$ cat src/rtl/time_manager.sv
// time_manager: emulated-time stepper.
// Picks the smallest pending step request (bounded by DT_MAX), optionally
// clamps it so emulated time never passes a stop time, and accumulates
// emulated time with saturation. States: IDLE (paused), RUN (stepping),
// HALT (stop time or saturation reached; waits for emu_run to drop).
module time_manager #(
    parameter int N_REQ      = 2,
    parameter int DT_WIDTH   = 27,
    parameter int TIME_WIDTH = 40,
    parameter int DT_MAX     = 2 ** (DT_WIDTH - 1) - 1
) (
    input  logic                      emu_clk,
    input  logic                      emu_rst_n,
    input  logic                      emu_run,
    input  logic [N_REQ*DT_WIDTH-1:0] dt_req,
    input  logic                      tstop_en,
    input  logic [TIME_WIDTH-1:0]     tstop,
    output logic [DT_WIDTH-1:0]       emu_dt,
    output logic [DT_WIDTH-1:0]       neg_emu_dt,
    output logic [TIME_WIDTH-1:0]     emu_time,
    output logic                      emu_done
);

    localparam logic [1:0] ST_IDLE = 2'd0;
    localparam logic [1:0] ST_RUN  = 2'd1;
    localparam logic [1:0] ST_HALT = 2'd2;

    localparam logic [DT_WIDTH-1:0]   DT_LIMIT = DT_WIDTH'(DT_MAX);
    localparam logic [TIME_WIDTH-1:0] TIME_ALL = {TIME_WIDTH{1'b1}};

    logic [1:0]            state_q, state_d;
    logic [DT_WIDTH-1:0]   emu_dt_q, emu_dt_d;
    logic [DT_WIDTH-1:0]   neg_emu_dt_q, neg_emu_dt_d;
    logic [TIME_WIDTH-1:0] emu_time_q, emu_time_d;

    logic [TIME_WIDTH:0]   time_sum;
    logic [TIME_WIDTH-1:0] t_next;
    logic                  t_sat;
    logic [DT_WIDTH-1:0]   cand;
    logic [TIME_WIDTH-1:0] rem;
    logic [TIME_WIDTH-1:0] cand_wide;

    // Next time is current time plus the step applied this cycle, pinned at all-ones on overflow.
    always_comb begin
        time_sum = {1'b0, emu_time_q} + {{(TIME_WIDTH + 1 - DT_WIDTH){1'b0}}, emu_dt_q};
        t_next   = time_sum[TIME_WIDTH] ? TIME_ALL : time_sum[TIME_WIDTH-1:0];
        t_sat    = (t_next == TIME_ALL);
    end

    // Candidate step is the smallest request, never larger than DT_LIMIT.
    always_comb begin
        cand = DT_LIMIT;
        for (int i = 0; i < N_REQ; i++) begin
            if (dt_req[i*DT_WIDTH +: DT_WIDTH] < cand) begin
                cand = dt_req[i*DT_WIDTH +: DT_WIDTH];
            end
        end
        cand_wide = {{(TIME_WIDTH - DT_WIDTH){1'b0}}, cand};
        rem       = (tstop > t_next) ? (tstop - t_next) : '0;
    end

    // State transitions and the step to apply next cycle; time always advances by the current step.
    always_comb begin
        state_d    = state_q;
        emu_dt_d   = '0;
        emu_time_d = t_next;
        case (state_q)
            ST_IDLE: begin
                if (emu_run) begin
                    state_d = ST_RUN;
                end
            end
            ST_RUN: begin
                if (t_sat) begin
                    state_d = ST_HALT;
                end else if (!emu_run) begin
                    state_d = ST_IDLE;
                end else if (tstop_en) begin
                    if (rem == '0) begin
                        state_d = ST_HALT;
                    end else if (rem < cand_wide) begin
                        emu_dt_d = rem[DT_WIDTH-1:0];
                    end else begin
                        emu_dt_d = cand;
                    end
                end else begin
                    emu_dt_d = cand;
                end
            end
            ST_HALT: begin
                if (!emu_run) begin
                    state_d = ST_IDLE;
                end
            end
            default: begin
                state_d = ST_IDLE;
            end
        endcase
        neg_emu_dt_d = (~emu_dt_d) + DT_WIDTH'(1);
    end

    // Register state, step, negated step and time; reset clears everything back to IDLE at zero.
    always_ff @(posedge emu_clk) begin
        if (!emu_rst_n) begin
            state_q      <= ST_IDLE;
            emu_dt_q     <= '0;
            neg_emu_dt_q <= '0;
            emu_time_q   <= '0;
        end else begin
            state_q      <= state_d;
            emu_dt_q     <= emu_dt_d;
            neg_emu_dt_q <= neg_emu_dt_d;
            emu_time_q   <= emu_time_d;
        end
    end

    assign emu_dt     = emu_dt_q;
    assign neg_emu_dt = neg_emu_dt_q;
    assign emu_time   = emu_time_q;
    assign emu_done   = (state_q == ST_HALT);

endmodule
$ cat config.mk
export PLATFORM = ihp-sg13g2
export DESIGN_NAME = time_manager
export DESIGN_NICKNAME = d
export VERILOG_FILES = /design/src/rtl/time_manager.sv
export SDC_FILE = /design/constraint.sdc
export NUM_CORES = 1
export LEC_CHECK = 0
export ABC_AREA = 1
export BUFFER_PORTS_ARGS = -buffer_cell sg13g2_buf_2
export CORE_AREA = 25 25 252 165
export CTS_CLUSTER_SIZE = 6
export DETAILED_ROUTE_END_ITERATION = 10
export DIE_AREA = 0 0 277 190
export GPL_ROUTABILITY_DRIVEN = 0
export PLACE_DENSITY = 0.82
export SLEW_MARGIN = 10
export SYNTH_ARGS = -nofsm -noshare
export SYNTH_HDL_FRONTEND = slang
export SYNTH_SLANG_ARGS = --single-unit
$ cat constraint.sdc
create_clock -name emu_clk -period 7.4 [get_ports emu_clk]
set_clock_uncertainty 0.05 [all_clocks]
set_input_delay 0.74 -clock emu_clk [delete_from_list [all_inputs] [get_ports emu_clk]]
set_output_delay 0.74 -clock emu_clk [all_outputs]
set_load 0.02 [all_outputs]
Yosys cells after proc, flatten, opt, wreduce, memory -nomap -nowiden

Cells that the tools add are included.

Flip-flop bits (word level): 96
Input port bits: 98
Output and inout bits: 95
Word-level logic and storage cells: 39

Add/subtract/negate cells: 3
Order comparisons: 4
Equality and inequality tests: 7
Mux-type cells: 17
Bitwise gates (word level): 1
Reductions and logical operators: 3

Operators by type and width:

| cell                                                          | count |
|---|---|
| 2-to-1 mux 27 bit                                             | 8 |
| 2-to-1 mux 40 bit                                             | 2 |
| adder 40 x 27 -> 41 bit                                       | 1 |
| equality test 40 bit (second input constant)                  | 1 |
| > comparator 40 bit                                           | 1 |
| logical NOT 40 bit                                            | 1 |
| less-than comparator 40 x 27 -> 1 bit                         | 1 |
| subtractor 40 bit                                             | 1 |
| adder 27 x 1 -> 27 bit (second input constant)                | 1 |
| less-than comparator 27 x 26 -> 1 bit (second input constant) | 1 |
| less-than comparator 27 bit                                   | 1 |
| NOT 27 bit                                                    | 1 |
| 2-to-1 mux 2 bit                                              | 6 |
| inequality test 4 bit (second input constant)                 | 2 |
| one-hot mux 2 bit (3 select lines)                            | 1 |
| inequality test 2 bit (second input constant)                 | 2 |
| AND reduction 4 bit                                           | 1 |
| equality test 2 x 1 -> 1 bit (second input constant)          | 1 |
| equality test 2 bit (second input constant)                   | 1 |
| logical NOT 2 bit                                             | 1 |

Longest topological paths before layout

Gate-level depths: netlist of run 1.

Depth after elaboration: 13
Gate-level depth with buffers: 78
Mapped depth without buffers: 75

Least setup slack after synthesis of run 1

Ideal clock, no wire load.

Path type: reg2reg
Start point: reg emu_dt_q[0] (netlist: emu_dt[0])
End point: reg neg_emu_dt_q[25] (netlist: neg_emu_dt[25])
Setup time: 0.121 ns
Arrival: 5.350 ns
Required time: 7.229 ns
Path slack: 1.879 ns
Stages on the path, launching flop included: 74
Buffers on the path: 3
Clock period less this slack: 5.521 ns
Cell sequence: dfrbpq_1 nand2_2 o21ai_1 nand2_2 nand2_2 nand2_2 nand3_1 nand3_1 nand2_2 nand3_1 nand2_2 nand3_1 nand2_2 nand2_2 nand2_2 nand2_2 nand2_2 nand2_2 (+38 left out) nor2_1 nand2_1 nand2_1 nand2_2 buf_8 o21ai_1 nor2_1 nor3_2 nand4_1 nor3_2 nand4_1 nor3_2 nand4_1 buf_4 nor3_2 nand2_1 nand2_1 nor2b_1

Word-level cells in the longest chain between the ends: 13
Elaborated cells between the ends (all ways): 16
Those cells by class: add/sub (3); order compare (2); eq/ne (1); mux (8); bitwise (1); reduce/logical (1)

RTL lines:

| element                                                         | line | text |
|---|---|---|
| start: declaration                                              | 32   | `logic [DT_WIDTH-1:0] emu_dt_q, emu_dt_d;` |
| start signal: assignment                                        | 111  | `emu_dt_q <= emu_dt_d;` |
| adder 40 x 27 -> 41 bit (*)                                     | 45   | `time_sum = {1'b0, emu_time_q} + {{(TIME_WIDTH + 1 - DT_WIDTH){1'b0}}, emu_dt_q};` |
| 2-to-1 mux 40 bit (*)                                           | 46   | `t_next = time_sum[TIME_WIDTH] ? TIME_ALL : time_sum[TIME_WIDTH-1:0];` |
| subtractor 40 bit / > comparator 40 bit (equally long branches) | 59   | `rem = (tstop > t_next) ? (tstop - t_next) : '0;` |
| 2-to-1 mux 40 bit                                               | 59   |  |
| less-than comparator 40 x 27 -> 1 bit                           | 81   | `end else if (rem < cand_wide) begin` |
| 2-to-1 mux 27 bit                                               | 81   |  |
| 2-to-1 mux 27 bit                                               | 79   | `if (rem == '0) begin` |
| 2-to-1 mux 27 bit                                               | 78   | `end else if (tstop_en) begin` |
| 2-to-1 mux 27 bit                                               | 76   | `end else if (!emu_run) begin` |
| 2-to-1 mux 27 bit (*)                                           | 74   | `if (t_sat) begin` |
| 2-to-1 mux 27 bit (*)                                           | 67   | `case (state_q)` |
| NOT 27 bit (*)                                                  | 99   | `neg_emu_dt_d = (~emu_dt_d) + DT_WIDTH'(1);` |
| adder 27 x 1 -> 27 bit (*)                                      | 99   |  |
| end signal: assignment                                          | 112  | `neg_emu_dt_q <= neg_emu_dt_d;` |
| end: declaration                                                | 33   | `logic [DT_WIDTH-1:0] neg_emu_dt_q, neg_emu_dt_d;` |

Every way passes the cells marked *; elsewhere a longest branch is shown, timed or not.
A chain may end at the register's enable or synchronous reset.

Worst setup path in the final report of run 1

Start point: reg emu_dt_q[0] (netlist: emu_dt[0])
End point: reg neg_emu_dt_q[21] (netlist: neg_emu_dt[21])

The elaborated chain is that of the path after synthesis.

==> impl_metrics.py, run 1 <==
metrics = {
    "outcome": {
        "failed_checks": "max-fanout violations",
        "outcome": "finished with violations",
    },
    "synth": {
        "synth_warnings": 1,
        "synth-simple-area-share_pct": 43.6,
        "synth-xor-area-share_pct": 6.17,
        "yosys.area.top_type": "dfrbpq_1",
        "synthMuxAreaShare_pct": 0,
        "yosysMostFrequentCell": "nor2_1",
        "synth_cell_types": 39,
        "synth_area_um2": 16700,
        "synth.area.top_cells": "dfrbpq_1 (28%), nor2_1 (12%), nand2_1 (11%)",
        "syn_inst": 1495,
        "synth_largest_type_area_fraction_pct": 27.5,
        "syn_avg_cell_area_um2": 11.2,
        "synth_flop_cell": "dfrbpq_1",
        "synth-compound-area-share_pct": 12.0,
        "ys_seq_area_share_pct": 27.5,
        "ys_ff_latch": 94,
        "synth_comb_area_leader": "simple AND/OR/NAND/NOR gates",
        "yosys-top-cells-count": "nor2_1 (278), nand2_1 (262), inv_1 (195)",
    },
    "global_route": {
        "grt_pass1_wl_mm": 65.7,
        "grt_max_degree": 17,
        "grt_pass1_vias": 10100,
        "gr-total-overflow": 0,
        "antenna_found_initial": 0,
        "track_usage_pct": 10.7,
    },
    "timing": {
        "setup_violations": 0,
        "finalSetupTns_ns": 0,
        "finalHoldViolations": 0,
        "period_share_pct": 93.2,
        "final.setup.worst_slack_ns": 0.501,
        "drv_fanout": 1,
        "worstMarginPinSlew_ns": 0.587,
        "drv_slew": 0,
        "holdWs_ns": 0.345,
        "timing.fmax_ghz": 0.145,
        "max_slew_margin_pct": 76.6,
        "period_minus_slack_ns": 6.90,
    },
    "setup_path": {
        "cp_slowest_cell": "nand4_1",
        "cp-startpoint": "emu_dt[0]",
        "rrSetupSlack_ns": 0.50,
        "cp_max_fo": 8,
        "cp_data_arrival_time_ns": 7.03,
        "cp-start-kind": "register",
        "cpPeakStageDelay_ns": 0.25,
        "reg2reg_from": "emu_dt[0]",
        "cp-end-kind": "register",
        "reg2regPathDepth": 74,
        "crit_top_cell": "nand2_2",
        "crit_required_ns": 7.53,
        "timing.rr.end": "neg_emu_dt[21]",
        "critPathKind": "reg -> reg",
    },
    "finish": {
        "n_antenna_cell": 0,
        "drive_above_1_share_pct": 19.0,
        "area_growth_pct": 18.0,
        "n_fill_cell": 1749,
        "multiInputGateArea_um2": 10300,
        "final_util_pct": 64.0,
        "final_nets": 1916,
        "seq_area_um2": 4600,
    },
    "route": {
        "metal2_length_mm": 20.9,
        "drtPass1Iterations": 4,
        "wl_metal4_mm": 1.34,
        "drc": 0,
        "ant_nets": 0,
        "vias_per_cell": 5.60,
        "drt_wl_total_mm": 44.1,
        "wl_per_cell_um": 24.2,
        "via_count": 10200,
        "drtIter0Drc": 565,
        "route.metal3.wl_mm": 21.7,
    },
    "floorplan": {
        "rows": 36,
        "die_area_um2": 52600,
        "core_area_um2": 30800,
        "io_pins": 193,
        "chipWidth_um": 277,
        "die_y_um": 190,
        "initial_core_util_pct": 54.2,
        "well_tap_count": 0,
    },
    "clocking": {
        "cts-root-buf": "buf_8",
        "cts_hold_buf": 0,
        "h-tree-depth": 4,
        "clock_latency_ns": 0.31,
        "cts_tree": "built",
        "numCtsBuffers": 17,
        "numClockSinks": 94,
        "clockBufferDepth": 2,
        "path_clk_slew_ns": 0.03,
    },
    "power_and_ir_drop": {
        "leakagePower_uw": 0.781,
        "power_density_nw_per_um2": 79.4,
        "power_uw": 1570,
        "irDropWorstVdd_v": 0.00150,
    },
    "min_path": {
        "whs_path_depth": 3,
        "hold_start": "state_q[1]",
        "min_to": "state_q[0]",
        "hp-class": "reg -> reg",
    },
    "flow_run": {
        "cap_viol_max_count": 0,
    },
    "place": {
        "io_buffer_count": 191,
        "pre_cts_ws_ns": 0.332,
        "dp_hpwl_mm": 37.9,
    },
}
[how the worst max path moves through the flow]
| stage | endpoint | slack, ns | cells after the start |
|---|---|---|---|
| after floorplan | neg_emu_dt[25] | 1.88 | 73 |
| after global placement | neg_emu_dt[25] | 0.72 | 66 |
| after detailed placement | neg_emu_dt[25] | 0.33 | 70 |
| after CTS | neg_emu_dt[25] | 0.25 | 70 |
| after global routing | neg_emu_dt[25] | -0.06 | 72 |
| final | neg_emu_dt[21] | 0.50 | 74 |
[layout make-up]
type | count | share of cell area (%)
inverters | 207 | 5.92
clock inverters | 2 | 0.0552
multi-input cells | 1155 | 52.4
clock buffers | 17 | 3.80
tie cells | 95 | 3.50
repair buffers | 248 | 11.0
flip-flops and latches | 94 | 23.4
[layout by cell type, fill, tap and decap left out, types with 2 or more instances in the layout]
cell type / synthesis / final
buf_16: 2 / 16
nor2_1: 278 / 278
nand3_1: 52 / 52
a21o_1: 9 / 9
or2_1: 7 / 7
nand2_2: 84 / 84
nor4_1: 9 / 9
xnor2_1: 56 / 56
and4_1: 2 / 2
buf_1: 17 / 50
inv_2: 9 / 9
nor3_2: 4 / 4
a21oi_2: 3 / 3
nand3b_1: 7 / 7
and3_1: 2 / 2
nor2b_2: 5 / 5
nor2b_1: 36 / 36
xor2_1: 15 / 15
a221oi_1: 2 / 2
o21ai_1: 79 / 79
nand2b_1: 31 / 31
and2_1: 10 / 10
nand2b_2: 3 / 3
a21oi_1: 108 / 108
nor2_2: 18 / 18
buf_2: 0 / 196
dfrbpq_1: 94 / 94
tiehi: 1 / 94
a22oi_1: 11 / 11
nand4_1: 22 / 22
nor3_1: 38 / 38
inv_4: 2 / 2
inv_1: 195 / 197
buf_4: 4 / 2
nand2_1: 262 / 262
[worst max-delay path, delay by kind of cell, from the launching register on]
kind | cells | cell delay (ns)
buf+inv | 12 | 1.17
flops | 1 | 0.23
compound gates | 2 | 0.24
simple gates | 60 | 5.09
[power by group]
part           total, uW  switching (uW)  internal, uW
Clock                487             162           325
Sequential           734            9.21           724
Combinational        345             222           123
Total               1570             394          1170
[layer usage]
| layer | global-route usage, % | part of all wire [%] | vias up |
|---|---|---|---|
| Metal1 | - | - | 5306 |
| Metal2 | 23.8 | 47 | 4544 |
| Metal5 | 0 | 0.28 | - |
| Metal3 | 19.4 | 49 | 313 |
| Metal4 | 0.0246 | 3.0 | 17 |
[logic make-up after synthesis]
| kind of cell | Yosys count |
|---|---|
| compound gates | 212 |
| other cells | 2 |
| xor+xnor | 71 |
| flops | 94 |
| simple gates | 872 |
| buf+inv | 244 |
[state kept, by name (all words and copies together), names as in the netlist]
signal,flops
emu_dt,26
emu_time,40
neg_emu_dt,26
state_q,2
[what timing repair did]
| action | CTS | global route |
|---|---|---|
| setup buffers | 0 | 12 |
| endpoints found under the setup margin | 0 | 12 |
| resized for setup | 0 | 1 |
[per-stage QoR]
step	cell area (um^2)	instances
2_1_floorplan	17400	1588
3_3_place_gp	18900	1787
3_5_place_dp	18900	1787
4_1_cts	19600	1806
5_1_grt	19700	1818
6_report	19700	1818
Power figures use the tool's default switching activity.
==> inputs of run 2 (changes only) <==
--- a/config.mk
+++ b/config.mk
@@ -5,14 +5,13 @@
 export SDC_FILE = /design/constraint.sdc
 export NUM_CORES = 1
 export LEC_CHECK = 0
-export ABC_AREA = 1
 export BUFFER_PORTS_ARGS = -buffer_cell sg13g2_buf_2
-export CORE_AREA = 25 25 252 165
+export CORE_AREA = 25 25 320 206
 export CTS_CLUSTER_SIZE = 6
 export DETAILED_ROUTE_END_ITERATION = 10
-export DIE_AREA = 0 0 277 190
+export DIE_AREA = 0 0 345 231
 export GPL_ROUTABILITY_DRIVEN = 0
-export PLACE_DENSITY = 0.82
+export PLACE_DENSITY = 0.78
 export SLEW_MARGIN = 10
 export SYNTH_ARGS = -nofsm -noshare
 export SYNTH_HDL_FRONTEND = slang
==> impl_metrics.py, run 2 <==
metrics = {
    "outcome": {
        "outcome": "finished with violations",
        "failed_checks": "max-fanout violations",
    },
    "synth": {
        "synth_cell_types": 41,
        "syn_avg_cell_area_um2": 11.4,
        "synth.area.top_cells": "dfrbpq_1 (16%), nor2_1 (7.3%), o21ai_1 (6.7%)",
        "yosys-top-cells-count": "nor2_1 (285), o21ai_1 (209), buf_1 (196)",
        "yosysMostFrequentCell": "nor2_1",
        "syn_inst": 2496,
        "synth_area_um2": 28500,
        "ys_seq_area_share_pct": 16.2,
        "yosys.area.top_type": "dfrbpq_1",
        "synth_flop_cell": "dfrbpq_1",
        "synth_largest_type_area_fraction_pct": 16.2,
        "ys_ff_latch": 94,
        "synth_warnings": 1,
    },
    "finish": {
        "final_util_pct": 56.2,
        "layout_commonest_cell": "nor2_1",
        "stdcell_area_um2": 29400,
        "n_antenna_cell": 0,
        "multiInputGateArea_um2": 20100,
        "seq_area_um2": 4600,
        "drive_above_1_share_pct": 9.75,
        "final_nets": 2693,
        "layout_common_cells": "nor2_1 (285), o21ai_1 (209), a21oi_1 (191), buf_2 (191), nand2_1 (174)",
        "area_growth_pct": 3.17,
        "largest_reg_flops": 40,
        "n_fill_cell": 3100,
    },
    "power_and_ir_drop": {
        "power_density_nw_per_um2": 60.4,
        "irDropWorstVdd_v": 0.00329,
        "leakagePower_uw": 1.55,
    },
    "setup_path": {
        "crit_required_ns": 7.46,
        "cp_slowest_cell": "nor3_1",
        "cp_data_arrival_time_ns": 6.41,
        "cp-end-kind": "register",
        "cp_max_fo": 8,
        "critPathKind": "reg -> reg",
        "cp-start-kind": "register",
        "crit_top_cell": "buf_1",
        "cpPeakStageDelay_ns": 0.43,
    },
    "place": {
        "pre_cts_ws_ns": 1.26,
        "io_buffer_count": 191,
        "placed_area_um2": 28600,
        "dp_hpwl_mm": 67.6,
    },
    "clocking": {
        "h-tree-depth": 4,
        "cts_resized": 0,
        "numClockSinks": 94,
        "clock_latency_ns": 0.23,
        "numCtsBuffers": 17,
        "cts-root-buf": "buf_16",
        "cts_setup_buffers": 0,
        "cts_hold_buf": 0,
        "path_clk_slew_ns": 0.03,
        "cts_tree": "built",
        "clockBufferDepth": 2,
    },
    "global_route": {
        "grt_pass1_wl_mm": 119,
        "grt_max_degree": 17,
        "antenna_found_initial": 0,
        "track_usage_pct": 12.6,
        "grt_pass1_vias": 17100,
        "gr-total-overflow": 0,
    },
    "timing": {
        "rsz0062_at_grt": "false",
        "timing.fmax_ghz": 0.157,
        "final.setup.worst_slack_ns": 1.04,
        "max_slew_margin_pct": 63.2,
        "drv_fanout": 1,
        "drv_slew": 0,
        "setup_violations": 0,
        "finalSetupTns_ns": 0,
        "holdWs_ns": 0.255,
        "period_share_pct": 85.9,
        "finalHoldViolations": 0,
        "period_minus_slack_ns": 6.36,
        "worstMarginPinSlew_ns": 0.924,
    },
    "floorplan": {
        "die_area_um2": 79700,
        "die_y_um": 231,
        "core_area_um2": 52300,
        "chipWidth_um": 345,
        "io_pins": 193,
        "rows": 47,
        "initial_core_util_pct": 54.5,
        "well_tap_count": 0,
    },
    "route": {
        "drtIter0Drc": 1622,
        "vias_per_cell": 7.07,
        "drt_wl_total_mm": 79.9,
        "via_count": 18300,
        "drtPass1Iterations": 5,
        "drc": 0,
        "wl_per_cell_um": 30.8,
        "ant_nets": 0,
    },
    "min_path": {
        "hp-class": "reg -> reg",
    },
    "flow_run": {
        "cap_viol_max_count": 0,
    },
}
==> run 2: cell types whose count changed after synthesis, sizes merged, moves of 56 or more <==
cell,delta
buf,+295
nand2,-168
o21ai,+130
inv,-97
a21oi,+89
a221oi,+80
and2,+74
nor3,+65
xnor2,+64
a21o,+62
nand3,+56
==> run 2: worst paths after layout <==
check,start,to,slack (ns),cells past startpoint
setup reg to reg,emu_dt[8],neg_emu_dt[24],1.04,29
hold reg to reg,state_q[0],state_q[0],0.25,1
hold / removal,state_q[0],state_q[0],0.25,1
setup / recovery,emu_dt[8],neg_emu_dt[24],1.04,29
==> run 2: cell families after synthesis <==
group,synth area share (%)
flops,16.2
mux,3.33
xor+xnor,8.35
simple gates,36.1
other cells,0.0509
compound gates,22.6
buf+inv,13.4
==> run 2: cell type report <==
class | instances | share of cell area [%]
Multi-Input combinational cell | 1958 | 68.2
Clock buffer | 17 | 2.62
Inverter | 110 | 2.06
Sequential cell | 94 | 15.7
Clock inverter | 2 | 0.0370
Tie cell | 95 | 2.35
Timing Repair Buffer | 319 | 9.05
==> run 2: per-stage QoR <==
stage | total power [uW] | instances
CTS | 1770 | 2595
global route | 1850 | 2595
finish | 1780 | 2595
global placement | 1240 | 2576
detailed placement | 1260 | 2576
floorplan | 1140 | 2589
==> run 2: where the power goes <==
part / internal (uW) / switching, uW / total [uW]
registers: 716 / 14.6 / 730
clock network: 332 / 173 / 507
logic: 197 / 343 / 540
total: 1240 / 531 / 1780
==> run 2: layer usage <==
| metal | wire length, um | share of wire, % | track usage (%) | up-vias |
|---|---|---|---|---|
| Metal5 | 651 | 0.81 | 0.249 | - |
| Metal1 | - | - | - | 8766 |
| Metal2 | 35000 | 44 | 27.8 | 8438 |
| Metal3 | 38800 | 49 | 22.4 | 1087 |
| Metal4 | 5530 | 6.9 | 0.231 | 46 |
==> run 2: worst max-delay path: cells and delay by family (launching register included) <==
kind | cells | cell delay, ns
compound gates | 12 | 2.49
xor+xnor | 3 | 0.58
buf+inv | 5 | 1.03
flops | 1 | 0.26
simple gates | 9 | 1.80
